`config.mk`:
```
export PLATFORM = asap7
export DESIGN_NAME = serial_negate_ctrl
export DESIGN_NICKNAME = d
export VERILOG_FILES = /design/src/rtl/serial_negate_pkg.sv /design/src/rtl/serial_twos_comp.sv /design/src/rtl/serial_negate_ctrl.sv
export SDC_FILE = /design/constraint.sdc
export NUM_CORES = 1
export LEC_CHECK = 0
export BUFFER_PORTS_ARGS = -buffer_cell BUFx3_ASAP7_75t_R
export CAP_MARGIN = 20
export CORE_AREA = 1 1 8 8.2
export CORNER = BC
export CTS_CLUSTER_DIAMETER = 5
export DETAILED_ROUTE_END_ITERATION = 16
export DIE_AREA = 0 0 9 9.2
export GPL_ROUTABILITY_DRIVEN = 0
export PLACE_DENSITY_LB_ADDON = 0.25
export SLEW_MARGIN = 15
export SYNTH_ARGS = -nofsm -noshare
export SYNTH_HDL_FRONTEND = slang
export SYNTH_HIERARCHICAL = 1
export SYNTH_MINIMUM_KEEP_SIZE = 0
export SYNTH_SLANG_ARGS = --single-unit
```
`constraint.sdc`:
```
# times in ps, capacitances in fF
create_clock -name clk -period 170 [get_ports clk]
set_input_delay 17 -clock clk [delete_from_list [all_inputs] [get_ports clk]]
set_output_delay 17 -clock clk [all_outputs]
set_load 2 [all_outputs]
```
`src/rtl/serial_negate_pkg.sv`:
```
// Shared types and constants for the serial two's-complement negator.
// Holds the controller state encoding and the most-negative-value helper.
package serial_negate_pkg;

    typedef enum logic [1:0] {
        ST_IDLE  = 2'd0,
        ST_SHIFT = 2'd1,
        ST_DONE  = 2'd2
    } state_t;

    // 1 followed by w-1 zeros, right-aligned in a 32-bit word
    function automatic logic [31:0] most_neg(input int w);
        logic [31:0] v;
        v = 32'd1 << (w - 1);
        return v;
    endfunction

endpackage

```
`src/rtl/serial_twos_comp.sv`:
```
// Bit-serial two's-complement cell: invert every bit after the first one.
// z is combinational from x so it is valid in the cycle x is presented.
module serial_twos_comp
    import serial_negate_pkg::*;
(
    input  logic clk,
    input  logic areset,
    input  logic clr,
    input  logic en,
    input  logic x,
    output logic z
);

    logic seen_one;

    // Remember whether a 1 has already passed through this operand
    always_ff @(posedge clk or posedge areset) begin
        if (areset) begin
            seen_one <= 1'b0;
        end else if (clr) begin
            seen_one <= 1'b0;
        end else if (en && x) begin
            seen_one <= 1'b1;
        end
    end

    assign z = x ^ seen_one;

endmodule

```
`src/rtl/serial_negate_ctrl.sv`:
```
// Handshaked controller that negates one operand LSB-first over WIDTH cycles.
// Holds the result in DONE until the consumer takes it.
module serial_negate_ctrl
    import serial_negate_pkg::*;
#(
    parameter int WIDTH = 8
) (
    input  logic             clk,
    input  logic             areset,
    input  logic             in_valid,
    output logic             in_ready,
    input  logic [WIDTH-1:0] in_data,
    output logic             out_valid,
    input  logic             out_ready,
    output logic [WIDTH-1:0] out_data,
    output logic             out_ovf,
    output logic             busy
);

    localparam int CW = $clog2(WIDTH + 1);
    localparam logic [WIDTH-1:0] MOST_NEG = WIDTH'(most_neg(WIDTH));
    localparam logic [CW-1:0] LAST_CNT = CW'(WIDTH - 1);

    state_t           state;
    state_t           state_nx;
    logic [CW-1:0]    cnt;
    logic [WIDTH-1:0] opnd;
    logic [WIDTH-1:0] res;
    logic             ovf_r;
    logic             accept;
    logic             last;
    logic             z;

    assign in_ready  = (state == ST_IDLE);
    assign busy      = (state == ST_SHIFT);
    assign out_valid = (state == ST_DONE);
    assign accept    = in_valid && in_ready;
    assign last      = (cnt == LAST_CNT);
    assign out_data  = out_valid ? res : '0;
    assign out_ovf   = out_valid && ovf_r;

    serial_twos_comp u_dp (
        .clk    (clk),
        .areset (areset),
        .clr    (accept),
        .en     (busy),
        .x      (opnd[0]),
        .z      (z)
    );

    // Next-state selection for the IDLE -> SHIFT -> DONE loop
    always_comb begin
        state_nx = state;
        unique case (state)
            ST_IDLE:  if (accept)    state_nx = ST_SHIFT;
            ST_SHIFT: if (last)      state_nx = ST_DONE;
            ST_DONE:  if (out_ready) state_nx = ST_IDLE;
            default:                 state_nx = ST_IDLE;
        endcase
    end

    // State register
    always_ff @(posedge clk or posedge areset) begin
        if (areset) begin
            state <= ST_IDLE;
        end else begin
            state <= state_nx;
        end
    end

    // Operand capture, bit counter and serial result assembly
    always_ff @(posedge clk or posedge areset) begin
        if (areset) begin
            cnt   <= '0;
            opnd  <= '0;
            res   <= '0;
            ovf_r <= 1'b0;
        end else if (accept) begin
            cnt   <= '0;
            opnd  <= in_data;
            res   <= '0;
            ovf_r <= (in_data == MOST_NEG);
        end else if (busy) begin
            cnt  <= cnt + 1'b1;
            opnd <= opnd >> 1;
            res  <= {z, res[WIDTH-1:1]};
        end
    end

endmodule

```
`asap7_excerpts/config.mk`:
```
# From asap7/config.mk (excerpt)
# The design's config.mk overrides what is set with ?=.
export DONT_USE_CELLS          = *x1p*_ASAP7* *xp*_ASAP7*
export DONT_USE_CELLS          += SDF* ICG*
export IO_PLACER_H             ?= M4
export IO_PLACER_V             ?= M5
export PLACE_DENSITY ?= 0.60
export MIN_ROUTING_LAYER       ?= M2
export MIN_CLK_ROUTING_LAYER   ?= M4
export MAX_ROUTING_LAYER       ?= M7
```
`asap7_excerpts/tech.lef`:
```
# From asap7/lef/asap7_tech_1x_201209.lef (excerpt)
LAYER M2
  TYPE ROUTING ;
  DIRECTION HORIZONTAL ;
  WIDTH 0.018 ;
  PITCH 0.045 0.036 ;
END M2
LAYER M3
  TYPE ROUTING ;
  DIRECTION VERTICAL ;
  PITCH 0.036 ;
  WIDTH 0.018 ;
END M3
LAYER M4
  TYPE ROUTING ;
  DIRECTION HORIZONTAL ;
  PITCH 0.048 ;
  WIDTH 0.024 ;
END M4
LAYER M5
  TYPE ROUTING ;
  DIRECTION VERTICAL ;
  PITCH 0.048 ;
  WIDTH 0.024 ;
END M5
LAYER M6
  TYPE ROUTING ;
  DIRECTION HORIZONTAL ;
  PITCH 0.064 ;
  WIDTH 0.032 ;
END M6
LAYER M7
  TYPE ROUTING ;
  DIRECTION VERTICAL ;
  PITCH 0.064 ;
  WIDTH 0.032 ;
  TYPE ROUTING ;
  DIRECTION VERTICAL ;
END M7
# From asap7/lef/asap7sc7p5t_28_R_1x_220121a.lef (excerpt)
SITE asap7sc7p5t
  CLASS CORE ;
  SIZE 0.054 BY 0.270 ;
END asap7sc7p5t
```
`asap7_excerpts/setRC.tcl`:
```
# From asap7/setRC.tcl (excerpt)
# kohm/um and fF/um, for estimates until the routed wires are extracted.
set_layer_rc -layer M2 -resistance 4.62311E-02 -capacitance 1.84542E-01
set_layer_rc -layer M3 -resistance 3.63251E-02 -capacitance 1.53955E-01
set_layer_rc -layer M4 -resistance 2.03083E-02 -capacitance 1.89434E-01
set_layer_rc -layer M5 -resistance 1.93005E-02 -capacitance 1.71593E-01
set_layer_rc -layer M6 -resistance 1.18619E-02 -capacitance 1.76146E-01
set_layer_rc -layer M7 -resistance 1.25311E-02 -capacitance 1.47030E-01
set_wire_rc -signal -resistance 3.23151E-02 -capacitance 1.73323E-01
set_wire_rc -clock -resistance 5.13971E-02 -capacitance 1.44549E-01
```
`asap7_excerpts/cells.lib`:
```
/* Excerpt of the cell library that the flow read, with its values unchanged. Cells: for some kinds
   of gate, the type with the most total area after synthesis (run 1). Some cells of the worst setup
   path after layout (run 1) are included. Some of that path's arcs have their delay table, in full.
   Further tables are examples, with their first few index points only. All files have the units and
   conditions of the first. Other cells, attributes and tables are omitted. */
/* asap7/lib/NLDM/asap7sc7p5t_AO_RVT_FF_nldm_211120.lib.gz */
library (asap7sc7p5t_AO_RVT_FF_nldm_211120) {
  delay_model : table_lookup;
  capacitive_load_unit (1,ff);
  leakage_power_unit : "1pW";
  time_unit : "1ps";
  voltage_unit : "1V";
  input_threshold_pct_fall : 50;
  input_threshold_pct_rise : 50;
  nom_temperature : 0;
  nom_voltage : 0.77;
  output_threshold_pct_fall : 50;
  output_threshold_pct_rise : 50;
  slew_lower_threshold_pct_fall : 10;
  slew_lower_threshold_pct_rise : 10;
  slew_upper_threshold_pct_fall : 90;
  slew_upper_threshold_pct_rise : 90;
  operating_conditions (PVT_0P77V_0C) {
    process : 1;
    temperature : 0;
    voltage : 0.77;
  }
  cell (AO21x1_ASAP7_75t_R) {
    area : 0.08748;
    leakage_power () {
      value : 82.0151;
    }
    pin (Y) {
      direction : output;
      function : "(A1 * A2) + (B)";
      max_capacitance : 46.08;
    }
    pin (A1) {
      direction : input;
      capacitance : 0.620008;
    }
    pin (A2) {
      direction : input;
      capacitance : 0.634173;
    }
    pin (B) {
      direction : input;
      capacitance : 0.634463;
    }
  }
}
/* asap7/lib/NLDM/asap7sc7p5t_INVBUF_RVT_FF_nldm_220122.lib.gz */
library (asap7sc7p5t_INVBUF_RVT_FF_nldm_211120) {
  lu_table_template (delay_template_7x7_x1) {
    variable_1 : input_net_transition;
    variable_2 : total_output_net_capacitance;
  }
  cell (BUFx6f_ASAP7_75t_R) {
    area : 0.1458;
    pin (Y) {
      direction : output;
      function : "A";
      max_capacitance : 184.32;
      timing () {
        related_pin : "A";
        timing_sense : positive_unate;
        timing_type : combinational;
        cell_rise (delay_template_7x7_x1) {
          index_1 ("5, 10, 20, 40, 80, 160, 320");
          index_2 ("2.88, 5.76, 11.52, 23.04, 46.08, 92.16, 184.32");
          values ( \
            "11.1796, 12.8783, 15.8158, 21.211, 31.6714, 52.4367, 93.878", \
            "12.7552, 14.4453, 17.3573, 22.7503, 33.1754, 54.0266, 95.4381", \
            "15.2904, 17.0001, 19.9247, 25.3504, 35.7968, 56.5456, 97.9057", \
            "18.7636, 20.5212, 23.5191, 28.9429, 39.4394, 60.216, 101.649", \
            "23.2679, 25.1298, 28.2278, 33.6601, 44.03, 64.9119, 106.453", \
            "28.7549, 30.8306, 34.1025, 39.6278, 50.11, 70.8639, 112.367", \
            "34.8474, 37.2272, 40.9109, 46.8083, 57.3144, 77.7961, 119.399" \
          );
        }
      }
    }
    pin (A) {
      direction : input;
      capacitance : 1.33316;
    }
  }
  cell (INVx1_ASAP7_75t_R) {
    area : 0.04374;
    leakage_power () {
      value : 32.6162;
    }
    pin (Y) {
      direction : output;
      function : "!A";
      max_capacitance : 46.08;
    }
    pin (A) {
      direction : input;
      capacitance : 0.683716;
    }
  }
}
/* asap7/lib/NLDM/asap7sc7p5t_OA_RVT_FF_nldm_211120.lib.gz */
library (asap7sc7p5t_OA_RVT_FF_nldm_211120) {
  cell (OAI22x1_ASAP7_75t_R) {
    area : 0.1458;
    leakage_power () {
      value : 120.078;
    }
    pin (Y) {
      direction : output;
      function : "(!A1 * !A2) + (!B1 * !B2)";
      max_capacitance : 46.08;
    }
    pin (A1) {
      direction : input;
      capacitance : 1.19764;
    }
    pin (A2) {
      direction : input;
      capacitance : 1.33519;
    }
    pin (B1) {
      direction : input;
      capacitance : 1.10439;
    }
    pin (B2) {
      direction : input;
      capacitance : 1.24926;
    }
  }
}
/* asap7/lib/NLDM/asap7sc7p5t_SIMPLE_RVT_FF_nldm_211120.lib.gz */
library (asap7sc7p5t_SIMPLE_RVT_FF_nldm_250407) {
  lu_table_template (delay_template_7x7) {
    variable_1 : input_net_transition;
    variable_2 : total_output_net_capacitance;
  }
  cell (NOR2x1_ASAP7_75t_R) {
    area : 0.08748;
    cell_leakage_power : 45.8729;
    leakage_power () {
      value : 45.8729;
    }
    pin (Y) {
      direction : output;
      function : "(!A * !B)";
      max_capacitance : 46.08;
      timing () {
        related_pin : "B";
        timing_sense : negative_unate;
        timing_type : combinational;
        cell_fall (delay_template_7x7) {
          index_1 ("5, 10, 20, 40, 80, 160, 320");
          index_2 ("0.72, 1.44, 2.88, 5.76, 11.52, 23.04, 46.08");
          values ( \
            "5.76459, 7.58798, 11.061, 17.8188, 31.1867, 57.8425, 111.108", \
            "7.09374, 9.07232, 12.5792, 19.3799, 32.7821, 59.4597, 112.744", \
            "8.81029, 11.4265, 15.6103, 22.5113, 35.9617, 62.696, 115.993", \
            "11.1162, 14.5169, 20.0074, 28.5541, 42.3803, 69.1332, 122.453", \
            "14.1667, 18.6409, 25.8586, 37.1815, 54.4579, 82.1005, 135.469", \
            "18.2503, 24.149, 33.5791, 48.4299, 71.3225, 106.142, 161.47", \
            "23.5388, 31.4111, 43.8414, 63.4648, 93.5587, 139.744, 209.659" \
          );
        }
      }
    }
    pin (A) {
      direction : input;
      capacitance : 1.08944;
    }
    pin (B) {
      direction : input;
      capacitance : 1.10419;
    }
  }
}
/* asap7/lib/NLDM/asap7sc7p5t_SEQ_RVT_FF_nldm_220123.lib */
library (asap7sc7p5t_SEQ_RVT_FF_nldm_220123) {
  lu_table_template (delay_template_7x7) {
    variable_1 : input_net_transition;
    variable_2 : total_output_net_capacitance;
  }
  power_lut_template (passive_power_template_7x1) {
    variable_1 : input_transition_time;
  }
  cell (DFFASRHQNx1_ASAP7_75t_R) {
    area : 0.37908;
    leakage_power () {
      value : 190.671;
    }
    pin (QN) {
      direction : output;
      function : "IQN";
      max_capacitance : 46.08;
      timing () {
        related_pin : "CLK";
        timing_sense : non_unate;
        timing_type : rising_edge;
        cell_fall (delay_template_7x7) {
          index_1 ("5, 10, 20, 40, 80, 160, 320");
          index_2 ("0.72, 1.44, 2.88, 5.76, 11.52, 23.04, 46.08");
          values ( \
            "36.5224, 40.4407, 46.7566, 56.3899, 71.9257, 99.6584, 153.253", \
            "38.0546, 41.9779, 48.2945, 57.9249, 73.4601, 101.169, 154.744", \
            "40.8568, 44.7739, 51.0991, 60.73, 76.2625, 103.966, 157.508", \
            "45.0069, 48.9207, 55.2367, 64.8754, 80.4174, 108.155, 161.747", \
            "50.5199, 54.4289, 60.7485, 70.3828, 85.9414, 113.695, 167.257", \
            "57.7569, 61.6462, 67.9493, 77.5765, 93.1119, 120.851, 174.49", \
            "66.8251, 70.6945, 76.9778, 86.5942, 102.135, 129.85, 183.41" \
          );
        }
      }
    }
    pin (CLK) {
      direction : input;
      capacitance : 0.503152;
      internal_power () {
        when : "(!D * !RESETN * !SETN * !QN)";
        rise_power (passive_power_template_7x1) {
          index_1 ("5, 10, 20");
          values ( \
            "0.3345, 0.32966, 0.324972" \
          );
        }
      }
    }
    pin (D) {
      direction : input;
      capacitance : 0.623429;
    }
    pin (RESETN) {
      direction : input;
      capacitance : 0.802909;
    }
    pin (SETN) {
      direction : input;
      capacitance : 1.16446;
    }
    ff (IQN,IQNN) {
      clear : "!SETN";
      clocked_on : "CLK";
      next_state : "!D";
      preset : "!RESETN";
    }
  }
}
```
# Word-level counts from Yosys, hierarchy flattened
# Cells that the tools add are included.
[op_classes] muxes=13 bitwise_logic=1 reduce_logical=7 add_sub_neg=1 eq_ne=7
[op_table] op="2-to-1 mux 8 bit" count=5
[op_table] op="== test 8 bit, second input constant" count=1
[op_table] op="2-to-1 mux 4 bit" count=2
[op_table] op="2-to-1 mux 2 bit" count=3
[op_table] op="case mux 2 bit (3 select lines)" count=1
[op_table] op="adder 4 x 1 -> 4 bit, second input constant" count=1
[op_table] op="== test 4 x 3 -> 1 bit, second input constant" count=1
[op_table] op="inequality test 2 x 1 -> 1 bit, second input constant" count=2
[op_table] op="nonzero test 2 bit" count=2
[op_table] op="logical AND 1 bit" count=3
[op_table] op="AND reduction 3 bit" count=1
[op_table] op="== test 2 x 1 -> 1 bit, second input constant" count=1
[op_table] op="== test 2 bit, second input constant" count=1
[op_table] op="zero test 2 bit" count=1
[op_table] op="2-to-1 mux 1 bit" count=2
[op_table] op="inequality test 2 bit, second input constant" count=1
[op_table] op="XOR 1 bit" count=1
[word_totals] output_inout_bits=12 wordCells=35 inputBits=12 regBits=24

# Depth between registers and ports, before layout
# Gate-level depths: netlist (run 1).
[logic_depth] ltp_word=4 mapped_depth=6 mapped_depth_nobuf=5

# Cells and area by module
# Netlist (run 1), hierarchy kept.
[by_module_without_submodules] module="serial_negate_ctrl" seq_area_each_um2=8.719 cells_per_inst=115 area_per_inst_um2=17.846 n_inst=1
[by_module_without_submodules] module="serial_twos_comp" seq_area_each_um2=0.379 cells_per_inst=6 area_per_inst_um2=0.846 n_inst=1

# Worst setup path after synthesis (run 1)
# Ideal clock, no wire load.
[synth_timing] path_kind="register -> output" start="register state[1]" end="output port out_data[0]" path_slack_ps=18.0 n_path_buf=1 t_arrival_ps=135.0 stages_incl_launch_ff=5 t_required_ps=153.0 cell_sequence="DFFASRHQNx1 > INVx1 > NAND2x1 > BUFx3 > NOR2x1"
[synth_between] elab_chain_len=2
[synth_rtl] element="from (decl)" line_no="serial_negate_ctrl.sv:24" text="state_t state;"
[synth_rtl] element="from (signal assigned)" line_no="serial_negate_ctrl.sv:67" text="state <= state_nx;"
[synth_rtl] element="== test 2 bit" line_no="serial_negate_ctrl.sv:36" text="assign out_valid = (state == ST_DONE);"
[synth_rtl] element="2-to-1 mux 8 bit" line_no="serial_negate_ctrl.sv:39" text="assign out_data = out_valid ? res : '0;"
[synth_rtl] element="to (decl)" line_no="serial_negate_ctrl.sv:15" text="output logic [WIDTH-1:0] out_data,"
# No other way between the ends.

# Worst setup path after layout (run 1)
[layout_timing] start="register state[0]" end="output port out_data[6]"
# The elaborated chain is that of the path after synthesis.

# Use of the excerpt's cells after synthesis (run 1)
[synth_cell_usage] cell="DFFASRHQNx1" count=24 area_um2=9.098
[synth_cell_usage] cell="OAI22x1" count=9 area_um2=1.312
[synth_cell_usage] cell="AO21x1" count=11 area_um2=0.962
[synth_cell_usage] cell="NOR2x1" count=10 area_um2=0.875
[synth_cell_usage] cell="INVx1" count=17 area_um2=0.744
[synth_cell_usage] cell="BUFx6f" count=1 area_um2=0.146
[synth_cell_usage] cell="types not in the excerpt (27)" count=49 area_um2=5.555
[synth_cell_usage] cell="all cells" count=121 area_um2=18.692

# Cell delays on the worst setup path of the routed design (run 1)
# Loads are pin plus wire capacitance. Wire resistance can move a delay away from a plain table lookup.
[layout_launch] path_kind="register -> output" launch_clock_arrival_ps=35.9
[layout_arcs] cell="DFFASRHQNx1" arc="CLK->QN" edge_in_out="rise->fall" input_wire_delay_ps=0.0 in_slew_ps=29.7 fanout=1 load_cap_fF=1.34 arc_delay_ps=46.2 out_arrival_ps=82.2
[layout_arcs] cell="BUFx6f" arc="A->Y" edge_in_out="fall->fall" input_wire_delay_ps=0.0 in_slew_ps=18.3 fanout=5 load_cap_fF=10.67 arc_delay_ps=18.6 out_arrival_ps=100.8
[layout_arcs] cell="NAND2x2" arc="B->Y" edge_in_out="fall->rise" input_wire_delay_ps=2.6 in_slew_ps=16.3 fanout=2 load_cap_fF=2.86 arc_delay_ps=11.7 out_arrival_ps=115.2
[layout_arcs] cell="BUFx6f" arc="A->Y" edge_in_out="rise->rise" input_wire_delay_ps=0.2 in_slew_ps=14.9 fanout=6 load_cap_fF=7.42 arc_delay_ps=16.0 out_arrival_ps=131.4
[layout_arcs] cell="NOR2x1" arc="B->Y" edge_in_out="rise->fall" input_wire_delay_ps=1.4 in_slew_ps=12.3 fanout=1 load_cap_fF=0.85 arc_delay_ps=7.8 out_arrival_ps=140.6
[layout_arcs] cell="BUFx3" arc="A->Y" edge_in_out="fall->fall" input_wire_delay_ps=0.1 in_slew_ps=13.4 fanout=1 load_cap_fF=2.17 arc_delay_ps=15.6 out_arrival_ps=156.2
[layout_path_end] t_arrival_ps=156.4 t_required_ps=153.0 path_slack_ps=-3.4

==> flow_summary.toml, run 1 <==
[global_route]
grt_pass1_vias = 1305
grt_util_all_layers_pct = 5.813
grt-busiest-layer = "M2"
grt.m3_usage_pct = 11.41
grt_pass1_wl_um = 609
grt_max_degree = 24
overflow = 0
global_route.usage.m4_pct = 1.633
grt_util_m2_pct = 12.64

[pwr]
power_frac_comb_pct = 54.4
p_clk_share_pct = 10.0
p_int_mw = 0.7078
power-per-cell-area_mw_per_mm2 = 44540
power.net_switching_mw = 0.4410
power_switching_share_pct = 38.39
total_power_mw = 1.149
ir_drop_v = 0.008328
power_leakage_nw = 13.60
pwr-share-seq_pct = 35.6

[yosys]
synth-main-ff-cell = "DFFASRHQNx1"
synthXorXnorAreaFrac_pct = 0.9360
synth_compound_area_share_pct = 25.43
synth.cell_area_sq_um = 18.69
synthSimpleGateAreaFrac_pct = 14.51
synth_comb_area_leader = "compound AO/OA/AOI/OAI gates"
yosys_warnings = 33
synth_top_area_share_pct = 48.67
synthArstFlopShare_pct = 100.0
ys_ff_latch = 24
synthTopCellsByArea = "DFFASRHQNx1 49%, OAI22x1 7.0%, AO21x1 5.1%, NOR2x1 4.7%, AO32x1 4.4%"
yosysMostFrequentCell = "DFFASRHQNx1"
synth_common_cells = "24 x DFFASRHQNx1, 17 x INVx1, 11 x AO21x1"
syn_inst = 121
ys_seq_area_share_pct = 48.67
synth.distinct_cells = 33
synth_top_cell_by_area = "DFFASRHQNx1"
synth.avg_cell_area_sq_um = 0.1545
synthAdderAreaFrac_pct = 0

[die]
num_rows = 26
dieWidth_um = 9
core_sq_um = 48.90
ioPinCount = 24
initial_utilization_pct = 38.22
dieHeight_um = 9.200
fp.dieArea_sq_um = 82.80

[sta]
fin_worst_skew_ps = 2.880
min_period_ps = 173.4
finalCritPeriodShare_pct = 102.0
rsz0062_at_grt = "true"
finalSetupViolCount = 9
setup_tns_ps = -25.87
hold_viol = 0
tightest_slew_ps = 144.5
layout_setup_ws_ps = -3.432
drv_slew = 0
fmax_ghz = 5.766
slew_headroom_pct = 54.84

[run_status]
outcome = "finished with violations"
violations = "negative setup slack"

[final_layout]
syn2layout_area_growth_pct = 37.98
layout.cells.non_filler = 246
nets = 207
diodes = 0
final_util_pct = 52.74
post_route_cells_drive_above_1_share_pct = 41.75
n_fill_cell = 252
layout.area.seq_sq_um = 9.098
multi_input_area_sq_um = 7.859

[worst_setup_path]
worst-setup-path-type = "reg -> out"
critPathMaxFanout = 6
worstPathRequired_ps = 153
start_kind = "flip-flop"
end_kind = "output port"
cp.arrival_ps = 156

[placement]
preCtsSetupSlack_ps = 10.80
dp.cells = 218
dpl.hpwl_um = 257
port_buffers = 23

[cts]
htreeDepth = 1
clk_latency_ps = 36
cts_tree = "built"
cts_buffer_depth = 2
clk_pin_slew_worst_paths_ps = 30
cts_buffers = 3
cts.sink_count = 24
cts_root_buf = "BUFx2"

[drt]
drtIter0Drc = 33
drc_errors = 0
first_pass_iters = 4
vias = 1416
wl_per_cell_um = 1.500
ant_nets = 0
drt_wl_total_um = 369
via_per_inst = 5.756

[hold_path]
hold_class = "in -> reg"

[flow_run]
maxCapViolCount = 0
-- worst max-delay path, cell delays in order (launching register included) --
cell	delay, ps
DFFASRHQNx1	46
BUFx6f	19
NAND2x2	12
BUFx6f	16
NOR2x1	8
BUFx3	16
-- final cells by class --
class | count | area share, %
Sequential cell | 24 | 35.27
Multi-Input combinational cell | 70 | 30.47
Timing Repair Buffer | 52 | 18.49
Tap cell | 52 | 5.879
Inverter | 20 | 4.296
Tie cell | 24 | 4.070
Clock buffer | 4 | 1.526
-- cells by family (layout without fill, tap and decap cells) --
family / after synthesis / after routing
flops: 24 / 24
xor+xnor: 1 / 1
other cells: 2 / 24
simple gates: 27 / 27
compound gates: 41 / 42
buf+inv: 26 / 76
-- metal layers --
layer,up-vias,share of wire (%),wire (um)
M4,20,7.0,26
M7,-,0,0
M5,0,5.4,20
M3,80,50,186
M2,777,37,136
M1,539,-,-
M6,0,0,0
-- cells in the final DEF (no fill, tap or decap), types with 2 or more instances in the layout --
master	Yosys	routed
BUFx3	3	38
AO21x2	7	7
AND2x2	3	2
NAND2x2	1	2
TIEHIx1	2	24
OA21x2	2	3
BUFx4f	1	3
INVx1	17	16
AND3x1	2	2
AO21x1	11	11
AO32x1	7	7
NOR2x1	10	10
BUFx6f	1	4
OR2x2	2	2
OR3x1	2	2
BUFx2	0	10
DFFASRHQNx1	24	24
OAI22x1	9	9
-- final timing paths --
path                       startpoint            end  slack [ps]  cells after the start
max                          state[0]    out_data[6]          -3                      5
min                        in_data[1]        opnd[1]           2                      3
max reg2reg                  state[1]        opnd[5]         0.7                      6
min reg2reg                     ovf_r          ovf_r          42                      1
max in group asynchronous      areset         cnt[3]         122                      3
min in group asynchronous      areset  u_dp/seen_one           8                      5
-- power groups by stage --
stage                     Combinational (mW)  Clock, mW  Sequential, mW
after floorplan                        0.473          0           0.411
after global placement                 0.524          0           0.415
after detailed placement               0.531          0           0.417
after CTS                              0.574      0.117           0.409
after global routing                   0.651      0.122           0.415
final                                  0.625      0.115           0.409
-- what timing repair did --
action | 4_1_cts | 5_1_grt
gates cloned | 1 | 1
gates resized for setup | 8 | 6
pin swaps | 2 | 6
hold endpoints to repair | 4 | 0
setup buffers | 8 | 7
setup endpoints to repair | 12 | 27
hold buffers | 7 | 0
-- through the flow --
stage	hold slack, ps	area (sq um)
2_1_floorplan	2.899	19.65
3_3_place_gp	14.58	22.98
3_5_place_dp	14.57	22.98
4_1_cts	0.2881	24.89
5_1_grt	0.09880	25.79
6_report	2.427	25.79
-- state kept, by name (all words and copies together) (netlist names) --
register	flops
res	8
opnd	8
state	2
u_dp/seen_one	1
cnt	4
ovf_r	1
Power figures use the tool's default switching activity.
==> inputs of run 2 (changes only) <==
- ABC_AREA: default -> 1
- CORE_AREA: 1 1 8 8.2 -> 1 1 8.1 8.3
- DIE_AREA: 0 0 9 9.2 -> 0 0 9.1 9.3
==> run 2 against run 1 <==
  * The run now ends clean
  * Design area is 1.5% lower
  * Routed wire length down 14%
  * Sequential share of layout area grew 0.55 points
  * Global-route usage fell by 0.83 points
  * Total power down 18%
  * Core utilization down 1.6 points
  * Worst hold slack lost 0.81 ps
  * First-iteration DRC count decreased by 64%
  * Largest cell class unchanged
==> flow_summary.toml, run 2 <==
[worst_setup_path]
crit_path_frequent_cell = "BUFx3"
r2r_setup_slack_ps = 19
cp_slowest_stage_delay_ps = 53
start_kind = "flip-flop"
cp_slowest_cell = "DFFASRHQNx1"
r2r-start = "state[1]"
end_kind = "output port"
r2r_end = "opnd[7]"
worstSetupEndpoint = "out_valid"
cp.arrival_ps = 149
worstPathRequired_ps = 153
worst-setup-path-type = "reg -> out"
crit_path_start = "state[1]"
crit_chain = "BUFx3, BUFx3, NOR2x1, BUFx3"
ff2ff_path_depth = 5
critPathMaxFanout = 3

[cts]
cts_tree = "built"
htreeDepth = 1
cts.sink_count = 24
clk_latency_ps = 35
cts_buffers = 3
cts_root_buf = "BUFx2"
clk_pin_slew_worst_paths_ps = 29
cts_buffer_depth = 2

[yosys]
synth-main-ff-cell = "DFFASRHQNx1"
synth_top_area_share_pct = 47.17
yosysMostFrequentCell = "INVx1"
synth.distinct_cells = 22
ys_ff_latch = 24
synthTopCellsByArea = "DFFASRHQNx1 47%, NAND2x1 9.5%, AOI21x1 6.0%, NOR2x1 5.9%, INVx1 5.7%"
syn_inst = 140
yosys_warnings = 33
synth.avg_cell_area_sq_um = 0.1378
synthArstFlopShare_pct = 100.0
ys_seq_area_share_pct = 47.17
synth_top_cell_by_area = "DFFASRHQNx1"
synth.cell_area_sq_um = 19.29
synth_common_cells = "25 x INVx1, 24 x DFFASRHQNx1, 21 x NAND2x1"

[sta]
fmax_ghz = 6.036
tightest_slew_ps = 138.6
hold_viol = 0
finalSetupViolCount = 0
rsz0062_at_grt = "true"
finalCritPeriodShare_pct = 97.45
min_period_ps = 165.7
slew_headroom_pct = 56.69
drv_slew = 0
setup_tns_ps = 0
fin_worst_skew_ps = 2.863

[drt]
drc_errors = 0
wl_per_cell_um = 1.228
drt_wl_total_um = 318
drtIter0Drc = 12
first_pass_iters = 3
ant_nets = 0
via_per_inst = 4.988
vias = 1292

[global_route]
grt_pass1_vias = 1284
overflow = 0
grt_pass1_wl_um = 532
grt_util_all_layers_pct = 4.984
grt_max_degree = 24

[pwr]
power.net_switching_mw = 0.3986
power-per-cell-area_mw_per_mm2 = 36960
pwr-share-seq_pct = 39.6
p_clk_share_pct = 9.1
power_frac_comb_pct = 51.3
p_int_mw = 0.5401
power_switching_share_pct = 42.46
ir_drop_v = 0.006831
power_leakage_nw = 12.12

[placement]
port_buffers = 23
dpl.hpwl_um = 237.6

[final_layout]
nets = 221
layout.area.seq_sq_um = 9.098
top_regs = "opnd x8, res x8, cnt x4"
multi_input_area_sq_um = 8.136
n_fill_cell = 266
syn2layout_area_growth_pct = 31.67
final_cell_mix = "33 x BUFx3, 24 x INVx1, 24 x DFFASRHQNx1, 24 x TIEHIx1, 21 x NAND2x1"
final_common_cell = "BUFx3"
final_util_pct = 51.14
post_route_cells_drive_above_1_share_pct = 29.47
diodes = 0

[flow_run]
maxCapViolCount = 0

[run_status]
outcome = "finished, final reports clean"

[die]
fp.dieArea_sq_um = 84.63
initial_utilization_pct = 38.84
core_sq_um = 49.66
ioPinCount = 24
dieHeight_um = 9.300
num_rows = 26
dieWidth_um = 9.100

[hold_path]
hold_class = "in -> reg"
-- run 2: changes by cell type after synthesis, moves of 3 or more --
cell,previous run,this run
OAI22x1,9,0
AO22x1,0,8
NOR2x1,10,13
INVx1,17,25
AO32x1,7,0
NAND2x1,2,21
OAI21x1,1,5
AND3x1,2,10
AO21x1,11,4
AOI21x1,1,10
AO21x2,7,0
-- run 2: cells by family after synthesis --
family                 Yosys count  share of synthesized area (%)
XOR/XNOR                         1                         0.9070
AO/OA/AOI/OAI                   28                          17.08
other                            2                         0.4535
flip-flops                      24                          47.17
buffers and inverters           34                          10.20
AND/OR/NAND/NOR                 51                          24.19
-- run 2: final cells by class --
type / instances / share of cell area (%)
flip-flops and latches: 24 / 35.82
multi-input cells: 80 / 32.03
repair buffers: 48 / 15.96
well taps: 52 / 5.970
inverters: 28 / 5.224
tie cells: 24 / 4.133
clock buffers: 3 / 0.8611
-- run 2: worst min-delay path by stage --
stage                          start            end  cells past startpoint
after detailed placement      areset  u_dp/seen_one                      2
after floorplan               areset  u_dp/seen_one                      1
after global routing      in_data[2]        opnd[2]                      4
after global placement        areset  u_dp/seen_one                      2
after CTS                 in_data[0]        opnd[0]                      4
final                     in_data[0]        opnd[0]                      4
-- run 2: per-stage QoR --
| step | hold WS (ps) | setup WS, ps | area (sq um) | std cells | power [mW] |
|---|---|---|---|---|---|
| 2_1_floorplan | 2.899 | 34.85 | 20.25 | 162 | 0.7661 |
| 3_3_place_gp | 14.50 | 11.71 | 23.36 | 234 | 0.8060 |
| 3_5_place_dp | 14.62 | 8.954 | 23.36 | 234 | 0.8129 |
| 4_1_cts | 1.611 | 3.420 | 24.87 | 254 | 0.9108 |
| 5_1_grt | 0.6799 | -1.820 | 25.40 | 259 | 0.9777 |
| 6_report | 1.615 | 4.328 | 25.40 | 259 | 0.9387 |
-- run 2: repair_timing --
item | CTS | global route
gates resized for setup | 1 | 2
hold buffers | 14 | 0
setup buffers | 3 | 5
endpoints found under the hold margin | 11 | 0
setup endpoints to repair | 10 | 12
-- run 2: worst max-delay path, delay by kind of cell, from the launching register on --
| family | cells | cell delay (ps) |
|---|---|---|
| buffers and inverters | 3 | 50 |
| flip-flops | 1 | 53 |
| AND/OR/NAND/NOR | 1 | 10 |
-- run 2: routing by layer --
layer / GRT usage (%) / vias to the layer above / part of all wire [%] / wire length [um]
M2: 10.18 / 697 / 38 / 121
M3: 10.06 / 44 / 50 / 158
M5: 2.202 / 0 / 4.4 / 14
M4: 1.911 / 10 / 7.2 / 23
M1: - / 541 / - / -
M7: 0 / - / 0 / 0
M6: 0 / 0 / 0 / 0
-- run 2: power groups by stage --
stage               clock network [mW]  registers, mW  logic [mW]
finish                          0.0859          0.371       0.482
CTS                             0.0869          0.372       0.452
global placement                     0          0.378       0.428
floorplan                            0          0.371       0.395
detailed placement                   0          0.380       0.433
global route                    0.0927          0.377       0.508
